File: config.mk
export PLATFORM = ihp-sg13g2
export DESIGN_NAME = serial_operand_shifter
export DESIGN_NICKNAME = d
export VERILOG_FILES = /design/src/rtl/serial_operand_shifter.sv
export SDC_FILE = /design/constraint.sdc
export NUM_CORES = 1
export LEC_CHECK = 0
export BUFFER_PORTS_ARGS = -buffer_cell sg13g2_buf_1
export CORE_AREA = 17 17 80 83
export CTS_CLUSTER_DIAMETER = 100
export DETAILED_ROUTE_END_ITERATION = 12
export DIE_AREA = 0 0 97 100
export HOLD_SLACK_MARGIN = 0.08
export PLACE_DENSITY = 0.57
export RECOVER_POWER = 25
export SLEW_MARGIN = 20
export SYNTH_ARGS = -nofsm -noshare
export SYNTH_HDL_FRONTEND = slang
export SYNTH_SLANG_ARGS = --single-unit
File: constraint.sdc
create_clock -name CLK -period 1.8 [get_ports CLK]
set_clock_uncertainty 0.05 [all_clocks]
set_input_delay 0.36 -clock CLK [delete_from_list [all_inputs] [get_ports CLK]]
set_output_delay 0.36 -clock CLK [all_outputs]
set_load 0.01 [all_outputs]
File: src/rtl/serial_operand_shifter.sv
// Parallel-load, serial-out operand shifter with bit counter and Busy/Done handshake
// for the serial adder datapath. One instance per operand.
module serial_operand_shifter #(
    parameter int WIDTH     = 8,
    parameter bit LSB_FIRST = 1'b1,
    localparam int CW       = $clog2(WIDTH + 1)
) (
    input  logic             CLK,
    input  logic             RST_N,
    input  logic             L,
    input  logic [WIDTH-1:0] Load,
    input  logic             EN,
    input  logic             ROT,
    input  logic             Sin,
    output logic             Sout,
    output logic             Busy,
    output logic             Done,
    output logic [CW-1:0]    Cnt
);

    typedef enum logic [1:0] {
        IDLE  = 2'd0,
        SHIFT = 2'd1,
        DONE  = 2'd2
    } state_t;

    state_t           state;
    logic [WIDTH-1:0] sr;

    // Shift by one toward the output end and insert the new bit at the far end;
    // written with whole-vector shifts so WIDTH=1 collapses cleanly to sr <= in.
    function automatic logic [WIDTH-1:0] shift_in(input logic [WIDTH-1:0] cur, input logic in);
        logic [WIDTH-1:0] r;
        if (LSB_FIRST) begin
            r            = cur >> 1;
            r[WIDTH-1]   = in;
        end else begin
            r            = cur << 1;
            r[0]         = in;
        end
        return r;
    endfunction

    assign Sout = LSB_FIRST ? sr[0] : sr[WIDTH-1];

    always_ff @(posedge CLK) begin
        if (!RST_N) begin
            sr    <= '0;
            Cnt   <= '0;
            state <= IDLE;
            Busy  <= 1'b0;
            Done  <= 1'b0;
        end else if (L) begin
            // A load in any state restarts with the new operand and a full count.
            sr    <= Load;
            Cnt   <= CW'(WIDTH);
            state <= SHIFT;
            Busy  <= 1'b1;
            Done  <= 1'b0;
        end else begin
            case (state)
                SHIFT: begin
                    if (EN) begin
                        sr  <= shift_in(sr, ROT ? Sout : Sin);
                        Cnt <= Cnt - CW'(1);
                        if (Cnt == CW'(1)) begin
                            state <= DONE;
                            Busy  <= 1'b0;
                            Done  <= 1'b1;
                        end
                    end
                end
                DONE: begin
                    state <= IDLE;
                    Done  <= 1'b0;
                end
                default: begin
                    state <= IDLE;
                    Busy  <= 1'b0;
                    Done  <= 1'b0;
                end
            endcase
        end
    end

endmodule

* Word-level counts from Yosys, hierarchy flattened
Cells that the tools add are included.
** Operators by class
- $add $sub $neg :: 1
- Equality and inequality tests :: 6
- Muxes and demuxes :: 15
- Bitwise operators :: 2
- Reductions and logical operators :: 9
** Operators with widths (count)
- 8-bit 2-to-1 mux :: 3
- 4-bit 2-to-1 mux :: 3
- 1-bit 2-to-1 mux :: 8
- 2-bit AND reduction :: 4
- 3-bit != test (second input constant) :: 2
- 4-bit by 1-bit == test with 1-bit output (second input constant) :: 1
- 2-bit nonzero test :: 2
- 4-bit by 1-bit subtractor with 4-bit output (second input constant) :: 1
- 3-bit AND reduction :: 1
- 3-bit OR reduction :: 1
- 2-bit by 1-bit == test with 1-bit output (second input constant) :: 1
- 2-bit == test (second input constant) :: 1
- 2-bit != test (second input constant) :: 1
- 1-bit NOT :: 2
- 1-bit case mux with 2 select lines :: 1
- 2-bit OR reduction :: 1
** Storage, ports and cells
- Bits in registers :: 15
- Input bits :: 14
- Logic and storage cells :: 39

* Longest topological paths before layout
Gate-level depths: netlist (run 1).
- Depth after elaboration :: 5
- Depth in mapped cells :: 5

* Worst setup path before layout (run 1)
Ideal clock, no wire load.
- Kind :: input to register
- From :: in EN
- To :: reg Cnt[3]
- Library setup time :: 0.120 ns
- Arrival time :: 0.836 ns
- Setup slack :: 0.793 ns
- Stages on the path :: 5
- Buffers on the path :: 2
- Cells stage by stage :: nand3b_1 > buf_4 > buf_16 > o21ai_1 > and4_1
** Between the ends
- Word-level cells in the longest chain between the ends :: 2
** RTL lines
- start: declaration :: RTL line 12 : input logic EN,
- 2-bit nonzero test (no line)
- 2-bit AND reduction (no line)
- end signal: assignment :: RTL line 56 : Cnt <= CW'(WIDTH);
- end signal: assignment :: RTL line 65 : Cnt <= Cnt - CW'(1);
- end: declaration :: RTL line 18 : output logic [CW-1:0] Cnt
No other way between the ends.
A chain may end at the register's enable or synchronous reset.

* Final worst setup path (run 1)
- From :: in EN
- To :: reg sr[1]
** Between the ends
- Word-level cells in the longest chain between the ends :: 2
** RTL lines
- 2-bit nonzero test (no line)
- 2-bit AND reduction (no line)
- end signal: assignment :: RTL line 55 : sr <= Load;
- end signal: assignment :: RTL line 64 : sr <= shift_in(sr, ROT ? Sout : Sin);
- end: declaration :: RTL line 28 : logic [WIDTH-1:0] sr;
No other way between the ends.

==> impl_table.tex, run 1 <==
\begin{tabular}{lr}
\hline
Metric & Value \\
\hline
\multicolumn{2}{l}{\textbf{Status}} \\
\quad Run status & finished clean \\
\multicolumn{2}{l}{\textbf{Synthesis}} \\
\quad Area fraction of the dominant cell type after synthesis & 0.4909 \\
\quad Synthesized instance count & 86 \\
\quad Combinational family with the most area after synthesis & simple AND/OR/NAND/NOR gates \\
\quad Synth Register Bits & 15 \\
\quad Largest cells by area after synthesis & sg13g2\_dfrbpq\_1 (49\%), sg13g2\_o21ai\_1 (6.7\%), sg13g2\_nor2b\_1 (5.5\%) \\
\quad Predominant post-synthesis flop cell & sg13g2\_dfrbpq\_1 \\
\quad Synthesized-area fraction occupied by ao, oa, aoi and oai cells & 0.07998 \\
\quad Synth warnings & 1 \\
\quad Unique masters post-synth & 27 \\
\quad Average cell area after synthesis & 17.41 sq um \\
\quad Part of the Yosys area used for sequential elements & 0.4909 \\
\quad Xor and xnor area share after synthesis & 0.009697 \\
\quad Summed instance area of the synthesized netlist & 1497 sq um \\
\quad Mux share of post-synthesis cell area & 0.08849 \\
\quad Simple-gate share of the synthesized area & 0.2715 \\
\quad Cell type with the largest total area after synthesis & sg13g2\_dfrbpq\_1 \\
\multicolumn{2}{l}{\textbf{Worst setup path}} \\
\quad Type of the worst setup path & primary input to flop \\
\quad Startpoint type of the worst setup path & primary input \\
\quad Nature of the critical path endpoint & flop \\
\quad Data arrival time of the critical path & 1.21 ns \\
\quad Endpoint required time on the critical path & 1.81 ns \\
\quad Highest fanout seen on the critical path & 8 \\
\multicolumn{2}{l}{\textbf{Final layout}} \\
\quad End-of-flow core utilization & 0.4649 \\
\quad Antenna diode count & 0 \\
\quad Final net count & 142 \\
\quad Area growth from synthesis to layout & 17.21\% \\
\quad Fraction of final layout cells sized beyond drive strength 1 & 0.06299 \\
\multicolumn{2}{l}{\textbf{GRT}} \\
\quad Metal4 Track Usage GR & 0 \\
\quad Wire length of the first global-routing pass & 4291 um \\
\quad Tot GR Track Use & 0.04357 \\
\quad Metal2 Track Usage GR & 0.1082 \\
\quad Antenna violations before repair & 0 \\
\quad Leftover overflow at the end of global routing & 0 \\
\quad Vias in the first global route & 707 \\
\quad Largest net degree at the start of global routing & 9 \\
\quad Most crowded layer after global routing & Metal2 \\
\quad Metal3 demand-to-capacity share in global routing & 0.07140 \\
\multicolumn{2}{l}{\textbf{STA}} \\
\quad Headroom to the max-slew limit & 0.8822 \\
\quad RSZ-0062 raised after global routing & no \\
\quad Highest Clock Rate & 838.8 MHz \\
\quad Period minus WS final & 1.192 ns \\
\quad Share of the clock period used by the worst path after layout & 0.6623 \\
\quad Max-slew violation count & 0 \\
\quad Measured slew at the worst slew-check pin & 0.2954 ns \\
\quad Hold WS & 0.2886 ns \\
\quad Final total negative setup slack & 0 ns \\
\quad Setup violation total in the final timing report & 0 \\
\quad Final worst slack & 0.6078 ns \\
\quad Number of hold violations in the final report & 0 \\
\quad Number of max-fanout violations in the final report & 0 \\
\multicolumn{2}{l}{\textbf{Die}} \\
\quad Ports placed on the boundary & 21 \\
\quad Core Box Area & 3774 sq um \\
\quad Height of the die & 100 um \\
\quad Total die area & 9700 sq um \\
\quad Die X-Extent & 97 um \\
\quad Effective utilization at floorplan & 0.3966 \\
\quad N\_taps & 0 \\
\quad Cell Rows & 16 \\
\multicolumn{2}{l}{\textbf{Clock tree}} \\
\quad Number of buffers between clock root and the deepest sink & 2 \\
\quad TritonCTS clock tree & built \\
\quad Number of resized instances in the post-cts repair step & 0 \\
\quad Number of hold buffers added after cts & 0 \\
\quad CTS clk-pin slew, worst paths & 0.04 ns \\
\quad Number of CTS-inserted buffers & 5 \\
\quad CTS Root Buffer Type & sg13g2\_buf\_2 \\
\quad Clock insertion delay at the later pin of the skew report & 0.19 ns \\
\quad Sinks on the clock net & 15 \\
\quad Number of levels the H-tree was split into & 2 \\
\quad Setup repair bufs after CTS & 0 \\
\multicolumn{2}{l}{\textbf{Placement}} \\
\quad DP Worst Slack & 0.4163 ns \\
\quad Estimated wirelength of the detail-placed design & 1982 um \\
\quad Buffers added on ports & 20 \\
\quad Final RePlAce weighted congestion & 0.4546 \\
\multicolumn{2}{l}{\textbf{Pwr}} \\
\quad Largest vdd supply drop & 1.382 mV \\
\quad Total power of the final layout & 687.9 uW \\
\quad Power density over the cells & 392.1 nW/um\^{}2 \\
\quad Leak & 0.1319 uW \\
\multicolumn{2}{l}{\textbf{Flow run}} \\
\quad Number of maximum-capacitance violations & 0 \\
\multicolumn{2}{l}{\textbf{Drt}} \\
\quad Metal2 wire length & 1278 um \\
\quad Length of the first detailed-routing pass in iterations & 4 \\
\quad Total Routed Length & 2489 um \\
\quad DRC violations left & 0 \\
\quad Vias per cell & 5.126 \\
\quad Total length of routed Metal4 wires & 34 um \\
\quad Number of violations reported at the end of detailed-routing iteration 0 & 39 \\
\quad Number of vias after detailed routing & 651 \\
\quad Routed Antenna Nets & 0 \\
\quad DR WL/cell & 19.60 um \\
\quad Routed wire length on Metal3 & 1176 um \\
\multicolumn{2}{l}{\textbf{Worst hold path}} \\
\quad Worst hold-check path type & flop to flop \\
\hline
\end{tabular}
==> worst max-delay path, stage by stage <==
cell and delay [ns]:
sg13g2_buf_1 0.08, sg13g2_nand3b_1 0.27, sg13g2_buf_1 0.23, sg13g2_mux2_2 0.18, sg13g2_nor2b_1 0.09
==> per-layer routing <==
metal,part of all wire,up-vias
Metal5,0,-
Metal4,0.014,0
Metal3,0.47,11
Metal2,0.51,265
Metal1,-,375
==> stage by stage <==
stage	instance area [sq um]	instances
2_1_floorplan	1598	100
3_3_place_gp	1704	121
3_5_place_dp	1704	121
4_1_cts	1755	127
5_1_grt	1755	127
6_report	1755	127
==> synth_stat cells, types with 2 or more instances <==
master / count
sg13g2_and2_1: 3
sg13g2_dfrbpq_1: 15
sg13g2_mux2_1: 4
sg13g2_mux2_2: 3
sg13g2_nand2_1: 5
sg13g2_nand2b_1: 2
sg13g2_nand3_1: 2
sg13g2_nand4_1: 2
sg13g2_nor2_1: 5
sg13g2_nor2b_1: 9
sg13g2_nor3_1: 4
sg13g2_o21ai_1: 11
sg13g2_or2_1: 7
==> power by group <==
part	switching [uW]	internal [uW]	total, uW
clock network	72.4	56.4	129
registers	7.13	475	482
logic	37.6	39.7	77.3
total	117	571	688
==> worst paths after layout <==
path	from	end	slack, ns	cells after the start
worst min register to register	Cnt[1]$_SDFFE_PP0P_	Cnt[1]$_SDFFE_PP0P_	0.29	2
worst max register to register	state[1]$_SDFFE_PP0P_	sr[1]$_SDFFE_PN0P_	0.65	4
worst min-delay path	Cnt[1]$_SDFFE_PP0P_	Cnt[1]$_SDFFE_PP0P_	0.29	2
worst max-delay path	EN	sr[1]$_SDFFE_PN0P_	0.61	5
==> flip-flops by register name, indices dropped and copies added (netlist names) <==
signal  count
state       2
Busy        1
sr          8
Cnt         4
==> layout by cell type (no fill, tap or decap) <==
cell             count
sg13g2_nand2_1       5
sg13g2_tiehi        15
sg13g2_or4_1         1
sg13g2_nand2b_1      2
sg13g2_and2_1        3
sg13g2_a22oi_1       1
sg13g2_buf_2         5
sg13g2_nor2_1        5
sg13g2_nor2b_1       9
sg13g2_dfrbpq_1     15
sg13g2_xor2_1        1
sg13g2_buf_1        25
sg13g2_nand3b_1      1
sg13g2_nand3_1       2
sg13g2_mux2_1        4
sg13g2_a21oi_1       1
sg13g2_or3_1         1
sg13g2_or2_1         7
sg13g2_inv_1         2
sg13g2_and4_1        1
sg13g2_mux2_2        3
sg13g2_and3_1        1
sg13g2_nand4_1       2
sg13g2_o21ai_1      11
sg13g2_nor3_1        4
==> cell type report <==
class / instances / area, sq um
Tie cell: 15 / 108.9
Inverter: 1 / 5.443
Clock buffer: 5 / 45.36
Sequential cell: 15 / 734.8
Fill cell: 233 / 2019
Timing Repair Buffer: 25 / 181.4
Multi-Input combinational cell: 65 / 673.1
Clock inverter: 1 / 5.443
==> cell families after synthesis <==
| kind of cell | Yosys count |
|---|---|
| AND/OR/NAND/NOR | 44 |
| flip-flops | 15 |
| buffers and inverters | 5 |
| other | 1 |
| AO/OA/AOI/OAI | 13 |
| XOR/XNOR | 1 |
| multiplexers | 7 |
Note: power is estimated with default switching activity, not from simulation.
==> run 2: changes to the inputs <==
clock period = 1.15 ns   (was 1.8 ns; I/O delays follow)
==> impl_table.tex, run 2 (synthesis gave the netlist of run 1 again) <==
\begin{tabular}{lr}
\hline
Metric & Value \\
\hline
\multicolumn{2}{l}{\textbf{Status}} \\
\quad Run status & finished clean \\
\multicolumn{2}{l}{\textbf{Final layout}} \\
\quad Largest reg by FF count & sr \\
\quad Fraction of final layout cells sized beyond drive strength 1 & 0.07031 \\
\quad Number of flip-flops under the largest register name & 8 \\
\quad Most frequent standard cell in the layout excluding fill and tap cells & sg13g2\_buf\_1 \\
\quad Final net count & 143 \\
\quad Area growth from synthesis to layout & 18.79\% \\
\quad Antenna diode count & 0 \\
\quad Multi-input combinational cell area & 673.1 sq um \\
\quad Flip-flop and latch area & 734.8 sq um \\
\quad Total of fill cells in the finished design & 234 \\
\quad Commonest cells after routing, fill and taps aside & sg13g2\_buf\_1 (25), sg13g2\_dfrbpq\_1 (15), sg13g2\_tiehi (15) \\
\quad Biggest regs & sr x8, Cnt x4, state x2 \\
\multicolumn{2}{l}{\textbf{STA}} \\
\quad Final total negative setup slack & 0 ns \\
\quad Share of the clock period used by the worst path after layout & 0.8195 \\
\quad Number of max-fanout violations in the final report & 0 \\
\quad Setup violation total in the final timing report & 0 \\
\quad Headroom to the max-slew limit & 0.9216 \\
\quad RSZ-0062 raised after global routing & no \\
\quad Highest Clock Rate & 1061 MHz \\
\quad Period minus WS final & 0.9425 ns \\
\quad Max-slew violation count & 0 \\
\quad Number of hold violations in the final report & 0 \\
\quad Measured slew at the worst slew-check pin & 0.1966 ns \\
\quad Hold WS & 0.1813 ns \\
\multicolumn{2}{l}{\textbf{Worst setup path}} \\
\quad Reg2reg setup slack & 0.21 ns \\
\quad Startpoint type of the worst setup path & flop \\
\quad Crit-path max cell delay & 0.22 ns \\
\quad Reg2Reg Capture Point & sr[2]\$\_SDFFE\_PN0P\_ \\
\quad Highest fanout seen on the critical path & 8 \\
\quad Beginning of the worst register-to-register path & state[1]\$\_SDFFE\_PP0P\_ \\
\quad Slowest cell on the critical path & sg13g2\_mux2\_2 \\
\quad Endpoint required time on the critical path & 1.17 ns \\
\quad Worst r2r path cells & 4 \\
\quad Data arrival time of the critical path & 0.97 ns \\
\quad Critical path, cell by cell & nand3b\_1 > buf\_1 > mux2\_2 > nor2b\_1 \\
\quad Nature of the critical path endpoint & flop \\
\quad Type of the worst setup path & flop to flop \\
\multicolumn{2}{l}{\textbf{Drt}} \\
\quad Vias per cell & 5.016 \\
\quad Number of vias after detailed routing & 642 \\
\quad DRC violations left & 0 \\
\quad Length of the first detailed-routing pass in iterations & 4 \\
\quad Total Routed Length & 2540 um \\
\quad Number of violations reported at the end of detailed-routing iteration 0 & 26 \\
\quad Routed Antenna Nets & 0 \\
\quad DR WL/cell & 19.84 um \\
\multicolumn{2}{l}{\textbf{Die}} \\
\quad Ports placed on the boundary & 21 \\
\quad Die X-Extent & 97 um \\
\quad Effective utilization at floorplan & 0.3966 \\
\quad Total die area & 9700 sq um \\
\quad Cell Rows & 16 \\
\quad N\_taps & 0 \\
\quad Height of the die & 100 um \\
\quad Core Box Area & 3774 sq um \\
\multicolumn{2}{l}{\textbf{GRT}} \\
\quad Largest net degree at the start of global routing & 9 \\
\quad Antenna violations before repair & 0 \\
\quad Leftover overflow at the end of global routing & 0 \\
\quad Tot GR Track Use & 0.04301 \\
\quad Vias in the first global route & 700 \\
\quad Wire length of the first global-routing pass & 4269 um \\
\multicolumn{2}{l}{\textbf{Worst hold path}} \\
\quad Source of the worst hold timing path & Load[4] \\
\quad Number of cells on the worst hold path & 3 \\
\quad Endpoint with the worst hold slack & sr[4]\$\_SDFFE\_PN0P\_ \\
\quad Worst hold-check path type & primary input to flop \\
\multicolumn{2}{l}{\textbf{Clock tree}} \\
\quad Number of levels the H-tree was split into & 2 \\
\quad Number of resized instances in the post-cts repair step & 0 \\
\quad Number of hold buffers added after cts & 0 \\
\quad Clock insertion delay at the later pin of the skew report & 0.19 ns \\
\quad Number of buffers between clock root and the deepest sink & 2 \\
\quad Setup repair bufs after CTS & 0 \\
\quad CTS Root Buffer Type & sg13g2\_buf\_2 \\
\quad Number of CTS-inserted buffers & 5 \\
\quad CTS clk-pin slew, worst paths & 0.05 ns \\
\quad Sinks on the clock net & 15 \\
\quad TritonCTS clock tree & built \\
\multicolumn{2}{l}{\textbf{Placement}} \\
\quad Buffers added on ports & 20 \\
\quad Final RePlAce weighted congestion & 0.4553 \\
\quad Estimated wirelength of the detail-placed design & 1963 um \\
\multicolumn{2}{l}{\textbf{Pwr}} \\
\quad Largest vdd supply drop & 4.562 mV \\
\quad Leak & 0.1314 uW \\
\quad Power density over the cells & 612.3 nW/um\^{}2 \\
\multicolumn{2}{l}{\textbf{Flow run}} \\
\quad Number of maximum-capacitance violations & 0 \\
\hline
\end{tabular}
==> run 2: cell types whose count changed in the layout (fill, tap and decap cells not counted) <==
cell          change
sg13g2_buf_8      +1
==> run 2: worst max-delay path, delay by kind of cell (launching register included) <==
family,cells,cell delay (ns)
buffers and inverters,1,0.19
flip-flops,1,0.21
multiplexers,1,0.22
AND/OR/NAND/NOR,2,0.16
==> run 2: worst max path at each step <==
stage / to / slack [ns] / startpoint
2_1_floorplan: Cnt[3]$_SDFFE_PN0P_ / 0.27 / EN
3_3_place_gp: Cnt[2]$_SDFFE_PP0P_ / 0.12 / EN
3_5_place_dp: Cnt[2]$_SDFFE_PP0P_ / 0.12 / EN
4_1_cts: sr[2]$_SDFFE_PN0P_ / 0.20 / state[1]$_SDFFE_PP0P_
5_1_grt: sr[1]$_SDFFE_PN0P_ / 0.13 / state[1]$_SDFFE_PP0P_
6_report: sr[2]$_SDFFE_PN0P_ / 0.21 / state[1]$_SDFFE_PP0P_
==> run 2: power breakdown <==
group / switching [uW] / internal, uW
clock: 122 / 88.4
combinational: 60.2 / 65.4
sequential: 10.8 / 742
total: 193 / 896
==> run 2: cell type report <==
type / instances / area share
sequential: 15 / 0.4133
multi-input combinational: 65 / 0.3786
timing repair buffer: 26 / 0.1153
tie: 15 / 0.06122
clock buffer: 5 / 0.02551
clock inverter: 1 / 0.003061
inverter: 1 / 0.003061
==> run 2: through the flow <==
step	util	setup WS, ns	area (sq um)	power (uW)	std cells
CTS	0.4712	0.2028	1778	1097	128
global placement	0.4577	0.1229	1727	886.9	122
global route	0.4712	0.1296	1778	1139	128
detailed placement	0.4577	0.1152	1727	888.5	122
finish	0.4712	0.2075	1778	1089	128
floorplan	-	0.2732	1598	858.2	100
==> run 2: per-layer routing <==
metal	vias up	wire length [um]	GRT usage
Metal5	-	0	0
Metal4	0	15	0
Metal3	4	1210	0.06646
Metal2	261	1314	0.1124
Metal1	377	-	-
